===== config.mk =====
export PLATFORM = asap7
export DESIGN_NAME = uart_test_pattern_gen
export DESIGN_NICKNAME = d
export VERILOG_FILES = /design/src/rtl/uart_test_pkg.sv /design/src/rtl/uart_pattern_src.sv /design/src/rtl/uart_test_pattern_gen.sv
export SDC_FILE = /design/constraint.sdc
export NUM_CORES = 1
export LEC_CHECK = 0
export BUFFER_PORTS_ARGS = -buffer_cell BUFx2_ASAP7_75t_R
export CAP_MARGIN = 5
export CORE_MARGIN = 1
export CORE_UTILIZATION = 57
export CORNER = TC
export DETAILED_ROUTE_END_ITERATION = 7
export MAX_ROUTING_LAYER = M5
export PLACE_DENSITY_LB_ADDON = 0.08
export SETUP_SLACK_MARGIN = 20.0
export SLEW_MARGIN = 20
export SYNTH_ARGS = -nofsm -noshare
export SYNTH_HDL_FRONTEND = slang
export SYNTH_SLANG_ARGS = --single-unit

===== constraint.sdc =====
# times in ps, capacitances in fF
create_clock -name i_clk -period 770 [get_ports i_clk]
set_clock_uncertainty 20 [all_clocks]
set_input_delay 115.5 -clock i_clk [delete_from_list [all_inputs] [get_ports i_clk]]
set_output_delay 115.5 -clock i_clk [all_outputs]
set_load 10 [all_outputs]

===== src/rtl/uart_test_pkg.sv =====
// Shared types and constants for the UART loopback pattern generator.
package uart_test_pkg;

    typedef enum logic [1:0] {
        INC   = 2'd0,
        LFSR  = 2'd1,
        WALK1 = 2'd2,
        ALT   = 2'd3
    } pattern_mode_t;

    typedef enum logic [2:0] {
        IDLE,
        ISSUE,
        WAIT_RX,
        GAP,
        DONE
    } state_t;

    localparam logic [7:0] LFSR_POLY = 8'hB8;
    localparam logic [7:0] ALT_A     = 8'h55;
    localparam logic [7:0] ALT_B     = 8'hAA;

endpackage


===== src/rtl/uart_pattern_src.sv =====
// Pattern register: loads the first byte of the selected mode, then steps it on advance.
module uart_pattern_src
    import uart_test_pkg::*;
#(
    parameter logic [7:0] LFSR_SEED = 8'hA5
) (
    input  logic          i_clk,
    input  logic          i_aresetn,
    input  logic          load,
    input  logic          advance,
    input  pattern_mode_t mode,
    output logic [7:0]    pattern
);

    // An all-zero LFSR state would lock up, so a zero seed starts at 0x01 instead.
    localparam logic [7:0] SEED = (LFSR_SEED == 8'h00) ? 8'h01 : LFSR_SEED;

    pattern_mode_t cur_mode;
    logic [7:0]    first_val;
    logic [7:0]    next_val;

    always_comb begin
        first_val = 8'h00;
        case (mode)
            INC:     first_val = 8'h00;
            LFSR:    first_val = SEED;
            WALK1:   first_val = 8'h01;
            ALT:     first_val = ALT_A;
            default: first_val = 8'h00;
        endcase
    end

    always_comb begin
        next_val = pattern;
        case (cur_mode)
            INC:     next_val = pattern + 8'd1;
            LFSR:    next_val = (pattern >> 1) ^ (pattern[0] ? LFSR_POLY : 8'h00);
            WALK1:   next_val = {pattern[6:0], pattern[7]};
            ALT:     next_val = (pattern == ALT_A) ? ALT_B : ALT_A;
            default: next_val = pattern;
        endcase
    end

    always_ff @(posedge i_clk or negedge i_aresetn) begin
        if (!i_aresetn) begin
            cur_mode <= INC;
            pattern  <= 8'h00;
        end else if (load) begin
            cur_mode <= mode;
            pattern  <= first_val;
        end else if (advance) begin
            pattern  <= next_val;
        end
    end

endmodule


===== src/rtl/uart_test_pattern_gen.sv =====
// Drives a run of test bytes into uart_tx, pacing each byte on uart_rx's done pulse with a timeout.
module uart_test_pattern_gen
    import uart_test_pkg::*;
#(
    parameter int          NUM_TESTS      = 16,
    parameter int          GAP_CYCLES     = 100,
    parameter int          TIMEOUT_CYCLES = 200000,
    parameter logic [7:0]  LFSR_SEED      = 8'hA5
) (
    input  logic        i_clk,
    input  logic        i_aresetn,
    input  logic        i_start,
    input  logic [1:0]  i_mode,
    input  logic        i_tx_busy,
    input  logic        i_rx_done,
    output logic        o_tx_start,
    output logic [7:0]  o_tx_data,
    output logic        o_busy,
    output logic        o_done,
    output logic        o_timeout,
    output logic [15:0] o_sent_cnt
);

    localparam int TMO_W = $clog2(TIMEOUT_CYCLES + 1);
    localparam int GAP_W = (GAP_CYCLES > 1) ? $clog2(GAP_CYCLES) : 1;
    localparam logic [TMO_W-1:0] TMO_LOAD   = TMO_W'(TIMEOUT_CYCLES - 1);
    localparam logic [GAP_W-1:0] GAP_LOAD   = GAP_W'((GAP_CYCLES > 0) ? GAP_CYCLES - 1 : 0);
    localparam logic [15:0]      LAST_COUNT = 16'(NUM_TESTS);

    state_t           state;
    logic [TMO_W-1:0] tmo_cnt;
    logic [GAP_W-1:0] gap_cnt;
    logic             pattern_load;
    logic             pattern_advance;

    assign pattern_load    = ((state == IDLE) || (state == DONE)) && i_start;
    assign pattern_advance = (state == WAIT_RX) && i_rx_done;

    uart_pattern_src #(
        .LFSR_SEED (LFSR_SEED)
    ) u_pattern_src (
        .i_clk     (i_clk),
        .i_aresetn (i_aresetn),
        .load      (pattern_load),
        .advance   (pattern_advance),
        .mode      (pattern_mode_t'(i_mode)),
        .pattern   (o_tx_data)
    );

    // The WAIT_RX window lasts TIMEOUT_CYCLES clocks, counted from the o_tx_start cycle.
    always_ff @(posedge i_clk or negedge i_aresetn) begin
        if (!i_aresetn) begin
            state      <= IDLE;
            tmo_cnt    <= '0;
            gap_cnt    <= '0;
            o_tx_start <= 1'b0;
            o_busy     <= 1'b0;
            o_done     <= 1'b0;
            o_timeout  <= 1'b0;
            o_sent_cnt <= 16'd0;
        end else begin
            o_tx_start <= 1'b0;
            case (state)
                IDLE, DONE: begin
                    if (i_start) begin
                        o_sent_cnt <= 16'd0;
                        o_done     <= 1'b0;
                        o_timeout  <= 1'b0;
                        o_busy     <= 1'b1;
                        state      <= ISSUE;
                    end
                end
                ISSUE: begin
                    if (!i_tx_busy) begin
                        o_tx_start <= 1'b1;
                        tmo_cnt    <= TMO_LOAD;
                        state      <= WAIT_RX;
                    end
                end
                WAIT_RX: begin
                    if (i_rx_done) begin
                        o_sent_cnt <= o_sent_cnt + 16'd1;
                        if (o_sent_cnt + 16'd1 == LAST_COUNT) begin
                            o_busy <= 1'b0;
                            o_done <= 1'b1;
                            state  <= DONE;
                        end else if (GAP_CYCLES > 0) begin
                            gap_cnt <= GAP_LOAD;
                            state   <= GAP;
                        end else begin
                            state <= ISSUE;
                        end
                    end else if (tmo_cnt == '0) begin
                        o_timeout <= 1'b1;
                        o_busy    <= 1'b0;
                        o_done    <= 1'b1;
                        state     <= DONE;
                    end else begin
                        tmo_cnt <= tmo_cnt - TMO_W'(1);
                    end
                end
                GAP: begin
                    if (gap_cnt == '0) begin
                        state <= ISSUE;
                    end else begin
                        gap_cnt <= gap_cnt - GAP_W'(1);
                    end
                end
                default: state <= IDLE;
            endcase
        end
    end

endmodule


==> flow_summary.ini, run 1 <==
[run_status]
status = completed

[synth]
synth-seq-cells = 58
avgSynthCellArea_um2 = 0.132
synth_adder_area_share_pct = 0
synth_xor_area_share_pct = 2.41
synth_cells = 409
yosys.area_share.simple_pct = 21.1
synth_seq_area_share_pct = 40.9
synth_comb_area_leader = compound AO/OA/AOI/OAI gates
synth_warnings = 1
synth_compound_area_share_pct = 28.1
syn_area_um2 = 53.8
synth_cell_types = 33

[route]
dr_wl_m3_um = 521
dr.pass1.iters = 4
wl_m4_um = 83
dr.first_iter.drc_count = 140
vias = 4032
drcViolationCount = 0
via_per_inst = 7.11
m2Wirelength_um = 382
ant_nets = 0
wire_per_inst_um = 1.79
totalWireLength_um = 1010

[global_routing]
grt_pass1_vias = 3738
grtUsageTotal_pct = 12.1
grt_remaining_overflow = 0
grt_max_degree = 59
grt_first_pass_wirelength_um = 1690

[power]
switching_share_pct = 49.2
p_leak_uw = 0.0444
power.internal_uw = 225
pwr-share-comb_pct = 55.0
p_clk_share_pct = 12.9
max-vdd-ir-drop_mv = 2.68
power_frac_seq_pct = 32.1
power_density_nw_per_um2 = 7250
p_sw_uw = 219

[clock_network]
cts_setup_buffers = 0
htree_levels = 3
cts_resized = 0
numCtsBuffers = 9
root_buffer = BUFx2
cts_tree = done
cts_hold_buf = 0
clk_latency_ps = 65
cts_buffer_depth = 2
clock_sinks = 58
cts.clk_slew.worst_paths_ps = 39

[placement]
dp_hpwl_um = 715
gp_congestion = 0.635
io_buffer_count = 34
placed_area_um2 = 59.3

[floorplanning]
pin_count = 35
die_area_um2 = 137
rows = 35
die_y_um = 11.7
fp.coreArea_um2 = 91.3
start_util_pct = 58.9
fp.dieW_um = 11.7

[cells_and_area]
drive_above_1_share_pct = 24.5
finalInstanceArea_um2 = 61.2
nets = 499
antenna_cells = 0
syn_to_final_growth_pct = 13.8
n_fill_cell = 499

[timing]
rsz0062_at_grt = false
slew_viol_final = 0
worst_pin_slew_ps = 155
hold_viol_final = 0
slew_headroom_pct = 51.6
setup_violations = 0
finalCritPeriodShare_pct = 60.1
tns_ps = 0
fin_crit_ps = 463
max_freq_mhz = 2160

[hold_path]
hold_class = input port to asynchronous set/reset pin

[critical_path]
cp-end-kind = flop
cp_data_arrival_time_ps = 485
cp.required_ps = 793
cp-start-kind = flop
critPathKind = flop to flop
cp_max_fo = 18

[run]
cap_violations = 0
critical path: stages, from the launching register on:
cell and delay, ps:
DFFASRHQNx1 76, AND4x1 52, AND5x1 60, AO21x1 79, NAND2x1 73, OA211x2 67
AOI21x1 13
layout by cell type, fill, tap and decap left out, types with 4 or more instances in the layout:
cell type,netlist,routed
AND2x2,14,14
AND3x1,18,18
AND4x1,11,11
AO21x1,56,56
AO32x1,6,6
AOI211x1,4,4
AOI21x1,15,15
BUFx2,21,43
DFFASRHQNx1,58,58
INVx1,57,57
NAND2x1,21,21
NOR2x1,14,14
OA211x2,11,11
OA21x2,23,23
OAI21x1,15,15
OR2x2,8,8
OR3x1,19,19
OR4x1,10,10
TIEHIx1,1,58
XNOR2x2,6,6
power groups by stage:
stage	sequential (uW)	combinational [uW]	clock (uW)
2_1_floorplan	127	234	0
3_3_place_gp	144	240	0
3_5_place_dp	145	242	0
4_1_cts	142	243	57.9
5_1_grt	146	255	60.9
6_report	143	244	57.3
synth_stat cells:
cell type / count / area share [%]
OR3x1: 19 / 3.1
AO221x1: 1 / 0.27
OR2x2: 8 / 1.3
OR4x1: 10 / 1.9
AO21x1: 56 / 9.1
AOI22x1: 3 / 0.81
OA22x2: 1 / 0.27
NAND2x1: 21 / 3.4
XOR2x2: 1 / 0.30
NOR2x1: 14 / 2.3
AO21x2: 1 / 0.19
OR5x1: 3 / 0.65
AO222x2: 3 / 0.98
AND5x1: 3 / 0.65
OA211x2: 11 / 2.4
XNOR2x1: 1 / 0.33
OA222x2: 1 / 0.33
AOI211x1: 4 / 1.3
DFFASRHQNx1: 58 / 41
NAND3x1: 1 / 0.30
OR4x2: 1 / 0.22
TIEHIx1: 1 / 0.081
OAI22x1: 1 / 0.27
AND2x2: 14 / 2.3
AOI21x1: 15 / 3.3
BUFx2: 21 / 2.8
AND4x1: 11 / 2.1
AO32x1: 6 / 1.3
AND3x1: 18 / 2.9
OAI21x1: 15 / 3.3
OA21x2: 23 / 4.4
XNOR2x2: 6 / 1.8
INVx1: 57 / 4.6
per-stage QoR:
stage / hold slack [ps] / power (uW) / worst slack (ps) / instances / utilization [%]
after floorplan: 38.7 / 360 / 346 / 466 / -
after global placement: 40.2 / 384 / 317 / 549 / 64.9
after detailed placement: 41.7 / 387 / 313 / 549 / 64.9
after CTS: 39.8 / 443 / 309 / 565 / 66.4
after global routing: 30.8 / 461 / 291 / 567 / 67.0
final: 34.9 / 444 / 307 / 567 / 67.0
state kept, by name (all words and copies together) (netlist names):
signal,cells
o_tx_start,1
o_done,1
o_sent_cnt,16
gap_cnt,7
tmo_cnt,18
state,3
o_timeout,1
o_busy,1
u_pattern_src.cur_mode,2
u_pattern_src.pattern,8
cells by family (layout without fill, tap and decap cells):
group           count (synthesis)  in the layout
compound gates                141            141
xor+xnor                        8              8
buf+inv                        78            109
flops                          58             58
other cells                     1             58
simple gates                  123            123
layer usage:
metal,global-route usage [%],vias up,share of wire [%]
M5,2.22,0,2.5
M1,-,1544,-
M4,2.47,31,8.2
M3,18.9,213,51
M2,21.7,2244,38
M7,-,-,0
M6,-,0,0
worst paths after layout:
kind | startpoint | end | slack, ps | depth (start not counted)
hold / removal | i_aresetn | o_sent_cnt[0]$_DFFE_PN0P_ | 35 | 1
setup reg to reg | tmo_cnt[1]$_DFFE_PN0P_ | tmo_cnt[14]$_DFFE_PN0P_ | 307 | 6
hold reg to reg | tmo_cnt[5]$_DFFE_PN0P_ | tmo_cnt[5]$_DFFE_PN0P_ | 40 | 1
max in group asynchronous | i_aresetn | gap_cnt[3]$_DFFE_PN0P_ | 622 | 2
setup / recovery | tmo_cnt[1]$_DFFE_PN0P_ | tmo_cnt[14]$_DFFE_PN0P_ | 307 | 6
min in group i_clk | tmo_cnt[5]$_DFFE_PN0P_ | tmo_cnt[5]$_DFFE_PN0P_ | 40 | 1
cell type report:
cell class	instances	area, um2	area share, %
Tie cell	58	2.54	4.14
Timing Repair Buffer	36	3.06	5.00
Clock inverter	6	0.481	0.786
Tap cell	70	2.04	3.33
Sequential cell	58	22.0	35.9
Multi-Input combinational cell	272	27.7	45.3
Inverter	57	2.49	4.07
Clock buffer	10	0.860	1.41
Note: power is estimated with default switching activity, not from simulation.
==> inputs of run 2 (changes only) <==
==> constraint.sdc (replaced) <==
# times in ps, capacitances in fF
create_clock -name i_clk -period 440 [get_ports i_clk]
set_clock_uncertainty 20 [all_clocks]
set_input_delay 66 -clock i_clk [delete_from_list [all_inputs] [get_ports i_clk]]
set_output_delay 66 -clock i_clk [all_outputs]
set_load 10 [all_outputs]
==> run 2 against run 1 <==
  * Combinational power up 88%
  * Worst setup slack worse by 280 ps
  * Clock-buffer cell count grew 3
  * Non-clock buffer count is 21 higher
  * Core utilization increased by 2.3 points
  * Sequential power grew 62%
  * Register-to-register slack got worse by 280 ps
  * Global-route usage grew 0.24 points
  * Final area grew 3.4%
  * Cell count is 3.7% higher
  * Highest routed layer unchanged
==> flow_summary.ini, run 2 (synthesis results as in run 1) <==
[critical_path]
cp_max_fo = 6
cp.required_ps = 462
crit_path_start = o_sent_cnt[3]$_DFFE_PN0P_
critPathKind = flop to flop
r2r-start = o_sent_cnt[3]$_DFFE_PN0P_
reg2reg_depth = 7
crit_end = gap_cnt[3]$_DFFE_PN0P_
cp-end-kind = flop
r2r-end = gap_cnt[3]$_DFFE_PN0P_
cp_data_arrival_time_ps = 438
r2r_slack_ps = 24
cp-start-kind = flop

[floorplanning]
rows = 35
fp.dieW_um = 11.7
pin_count = 35
start_util_pct = 58.9
die_area_um2 = 137
fp.coreArea_um2 = 91.3
die_y_um = 11.7

[route]
wire_per_inst_um = 1.76
dr.pass1.iters = 4
drcViolationCount = 0
via_per_inst = 7.08
dr.first_iter.drc_count = 135
vias = 4164
ant_nets = 0
totalWireLength_um = 1040

[cells_and_area]
fin_util_pct = 69.3
largest_reg_flops = 18
layout_common_cells = DFFASRHQNx1 (58), TIEHIx1 (58), INVx1 (57)
antenna_cells = 0
syn_to_final_growth_pct = 17.6
final_cells = 588
top_regs = tmo_cnt x18, o_sent_cnt x16, u_pattern_src.pattern x8
regMostFlops = tmo_cnt
drive_above_1_share_pct = 27.6
nets = 520

[placement]
gp_congestion = 0.609
io_buffer_count = 34
dp_cells = 565
dp_hpwl_um = 741

[timing]
fin_crit_ps = 416
max_freq_mhz = 2400
hold_viol_final = 0
timing.hold.ws_ps = 9.56
finalCritPeriodShare_pct = 94.5
slew_headroom_pct = 64.1
slew_viol_final = 0
rsz0062_at_grt = true
setup_violations = 0
tns_ps = 0
worst_pin_slew_ps = 115

[global_routing]
grt_first_pass_wirelength_um = 1720
grt_max_degree = 59
grt_pass1_vias = 3773
grt_remaining_overflow = 0
grtUsageTotal_pct = 12.4

[clock_network]
root_buffer = BUFx2
cts.clk_slew.worst_paths_ps = 34
numCtsBuffers = 9
cts_buffer_depth = 2
cts_tree = done
htree_levels = 3
clock_sinks = 58
clk_latency_ps = 63

[run_status]
status = completed

[power]
p_leak_uw = 0.0483
power.total_uw = 801
max-vdd-ir-drop_mv = 4.52
power_density_nw_per_um2 = 12700

[hold_path]
hold_class = input port to flop
whs_path_depth = 3

[run]
cap_violations = 0
## run 2: changes by cell type in the layout (fill, tap and decap cells not counted), sizes merged
cell  change
INV       -3
BUF      +24
## run 2: per-layer routing
layer	vias to the layer above	track usage, %	wire length, um
M1	1586	-	-
M2	2286	22.1	380
M3	254	19.3	529
M4	38	2.15	97
M5	0	2.86	29
M6	0	-	0
M7	-	-	0
## run 2: critical path: stages (launching register included)
cell	delay, ps
DFFASRHQNx1	66
OR5x1	58
OR4x2	55
OR4x1	44
AO32x1	31
OR5x1	59
AO21x2	43
OAI21x1	16
## run 2: power breakdown
part / internal (uW) / leakage (uW) / switching, uW
logic: 190 / 0.0369 / 268
clock network: 51.9 / 0.00179 / 59.7
registers: 179 / 0.00961 / 51.3
## run 2: what timing repair did
item,in CTS,in global routing
hold endpoints to repair,0,6
hold buffers,0,2
pin swaps,3,3
gates resized for setup,0,0
setup buffers,2,1
endpoints found under the setup margin,6,7
## run 2: per-stage QoR
step | setup slack [ps] | cell area (um2)
after CTS | 19.9 | 62.4
after global placement | 21.3 | 60.7
after floorplan | 20.7 | 56.3
after detailed placement | 15.1 | 60.7
after global routing | 13.2 | 63.3
final | 24.1 | 63.3
## run 2: worst min-delay path by stage
stage	from	end	slack, ps
after floorplan	i_aresetn	gap_cnt[0]$_DFFE_PN0P_	25
after global placement	tmo_cnt[5]$_DFFE_PN0P_	tmo_cnt[5]$_DFFE_PN0P_	41
after detailed placement	tmo_cnt[5]$_DFFE_PN0P_	tmo_cnt[5]$_DFFE_PN0P_	43
after CTS	i_tx_busy	state[0]$_DFFE_PN0P_	8
after global routing	i_tx_busy	state[0]$_DFFE_PN0P_	5
final	i_tx_busy	state[0]$_DFFE_PN0P_	10
## run 2: final cells by class
cell class                 instances  area [um2]
timing repair buffer              57        4.93
multi-input combinational        272        27.7
clock inverter                     3       0.233
clock buffer                      13        1.31
sequential                        58        22.0
tap                               70        2.04
fill                             510        28.1
inverter                          57        2.49
tie                               58        2.54
==> inputs of run 3 (changes only) <==
--- a/config.mk
+++ b/config.mk
@@ -7,8 +7,9 @@
 export LEC_CHECK = 0
 export BUFFER_PORTS_ARGS = -buffer_cell BUFx2_ASAP7_75t_R
 export CAP_MARGIN = 5
+export CORE_ASPECT_RATIO = 0.6
 export CORE_MARGIN = 1
-export CORE_UTILIZATION = 57
+export CORE_UTILIZATION = 46
 export CORNER = TC
 export DETAILED_ROUTE_END_ITERATION = 7
 export MAX_ROUTING_LAYER = M5
==> run 3 against run 2 <==
  * Worst setup slack gained 10 ps
  * Global-route usage is 1.4 points lower
  * Die area up 21%
  * Sequential cell count did not move
  * Highest routed layer unchanged
  * Clock-buffer cell count grew 1
  * First-iteration DRC count rose by 9.6%
  * Largest power group unchanged
  * Critical endpoint is now gap_cnt[1]$_DFFE_PN0P_
  * Register-to-register slack improved by 10 ps
  * Cell count fell by 2.2%
  * Via count increased by 1.2%
  * Final area decreased by 1.0%
  * Core utilization down 14 points
  * Sequential share of layout area is 0.36 points higher
==> flow_summary.ini, run 3 (synthesis results as in run 1) <==
[clock_network]
clk_latency_ps = 61
cts_tree = done
cts_resized = 0
clock_sinks = 58
cts.clk_slew.worst_paths_ps = 20
root_buffer = BUFx4
htree_levels = 3
numCtsBuffers = 9
cts_buffer_depth = 2

[timing]
fin_crit_ps = 406
rsz0062_at_grt = false
tns_ps = 0
slew_viol_final = 0
hold_viol_final = 0
slew_headroom_pct = 33.2
finalCritPeriodShare_pct = 92.2
setup_violations = 0
worst_pin_slew_ps = 214
max_freq_mhz = 2460

[placement]
gp_congestion = 0.617
placed_area_um2 = 60.6
dp_cells = 557
io_buffer_count = 34
dp_hpwl_um = 812

[run]
cap_violations = 0

[cells_and_area]
finalInstanceArea_um2 = 62.6
drive_above_1_share_pct = 27.2
largest_reg_flops = 18
fin_util_pct = 55.5
syn_to_final_growth_pct = 16.4
top_regs = tmo_cnt x18, o_sent_cnt x16, u_pattern_src.pattern x8
regMostFlops = tmo_cnt
antenna_cells = 0
layout_common_cells = DFFASRHQNx1 (58), TIEHIx1 (58), INVx1 (57)
final_cells = 575
nets = 518

[global_routing]
grt_max_degree = 59
grtUsageTotal_pct = 10.9
grt_first_pass_wirelength_um = 1820
grt_pass1_vias = 3733
grt_remaining_overflow = 0

[run_status]
status = completed

[hold_path]
hold_class = input port to flop
min_to = state[0]$_DFFE_PN0P_
whs_path_depth = 3
hold_start = i_tx_busy

[critical_path]
cp_max_fo = 5
slowest_delay_ps = 74
r2r-start = o_sent_cnt[10]$_DFFE_PN0P_
cp_data_arrival_time_ps = 441
reg2reg_depth = 7
r2r-end = gap_cnt[1]$_DFFE_PN0P_
cp-start-kind = flop
critPathKind = flop to flop
cp.required_ps = 476
crit_slowest_cell = DFFASRHQNx1
cp-end-kind = flop
r2r_slack_ps = 34
crit_chain = OR3x1, OR4x2, OR4x1, AO32x1, OR5x1, AO21x2, OA22x2

[power]
power_density_nw_per_um2 = 13100
p_leak_uw = 0.0479
max-vdd-ir-drop_mv = 3.13
power.total_uw = 822

[route]
wire_per_inst_um = 1.97
drcViolationCount = 0
ant_nets = 0
dr.pass1.iters = 4
dr.first_iter.drc_count = 148
totalWireLength_um = 1130
vias = 4215
via_per_inst = 7.33

[floorplanning]
pin_count = 35
fp.coreArea_um2 = 113
fp.dieW_um = 16.0
die_area_um2 = 166
die_y_um = 10.4
rows = 30
start_util_pct = 47.7
[run 3: per-stage QoR]
| step | setup slack [ps] | hold WS (ps) |
|---|---|---|
| floorplan | 20.7 | 24.8 |
| CTS | 28.3 | 11.1 |
| detailed placement | 16.9 | 41.4 |
| finish | 34.1 | 14.1 |
| global placement | 22.8 | 41.3 |
| global route | 25.5 | 11.1 |
[run 3: metal layers]
metal | vias up | track usage [%] | routed length, um
M1 | 1581 | - | -
M2 | 2345 | 22.2 | 495
M3 | 255 | 14.7 | 506
M4 | 34 | 2.76 | 109
M5 | 0 | 1.69 | 20
M6 | 0 | - | 0
M7 | - | - | 0
[run 3: layout make-up]
type                       count  area, um2
fill                         653       50.2
multi-input combinational    272       27.7
sequential                    58       22.0
timing repair buffer          55       4.32
tie                           58       2.54
inverter                      57       2.49
tap                           60       1.75
clock buffer                  14       1.72
clock inverter                 1     0.0729
[run 3: worst max-delay path by stage]
| stage | from | end | slack (ps) | cells past startpoint |
|---|---|---|---|---|
| after floorplan | o_sent_cnt[0]$_DFFE_PN0P_ | gap_cnt[3]$_DFFE_PN0P_ | 21 | 8 |
| after global placement | o_sent_cnt[7]$_DFFE_PN0P_ | gap_cnt[3]$_DFFE_PN0P_ | 23 | 7 |
| after detailed placement | o_sent_cnt[7]$_DFFE_PN0P_ | gap_cnt[3]$_DFFE_PN0P_ | 17 | 7 |
| after CTS | o_sent_cnt[3]$_DFFE_PN0P_ | gap_cnt[1]$_DFFE_PN0P_ | 28 | 7 |
| after global routing | o_sent_cnt[10]$_DFFE_PN0P_ | gap_cnt[1]$_DFFE_PN0P_ | 26 | 7 |
| final | o_sent_cnt[10]$_DFFE_PN0P_ | gap_cnt[1]$_DFFE_PN0P_ | 34 | 7 |
[run 3: critical path, delay by kind of cell, from the launching register on]
family             cells  cell delay, ps
AOI/OAI and AO/OA      3             106
DFF                    1              74
and+or+nand+nor        4             198
[run 3: report_power, final]
group	switching (uW)	leakage, uW	internal, uW	total [uW]
sequential	51.0	0.00961	180	231
clock	56.6	0.00224	71.8	128
combinational	273	0.0360	190	463
[run 3: repair_timing]
action                                  in CTS  in global routing
setup buffers                                2                  1
endpoints found under the setup margin       3                  3
pin swaps                                    2                  2
hold buffers                                 0                  0
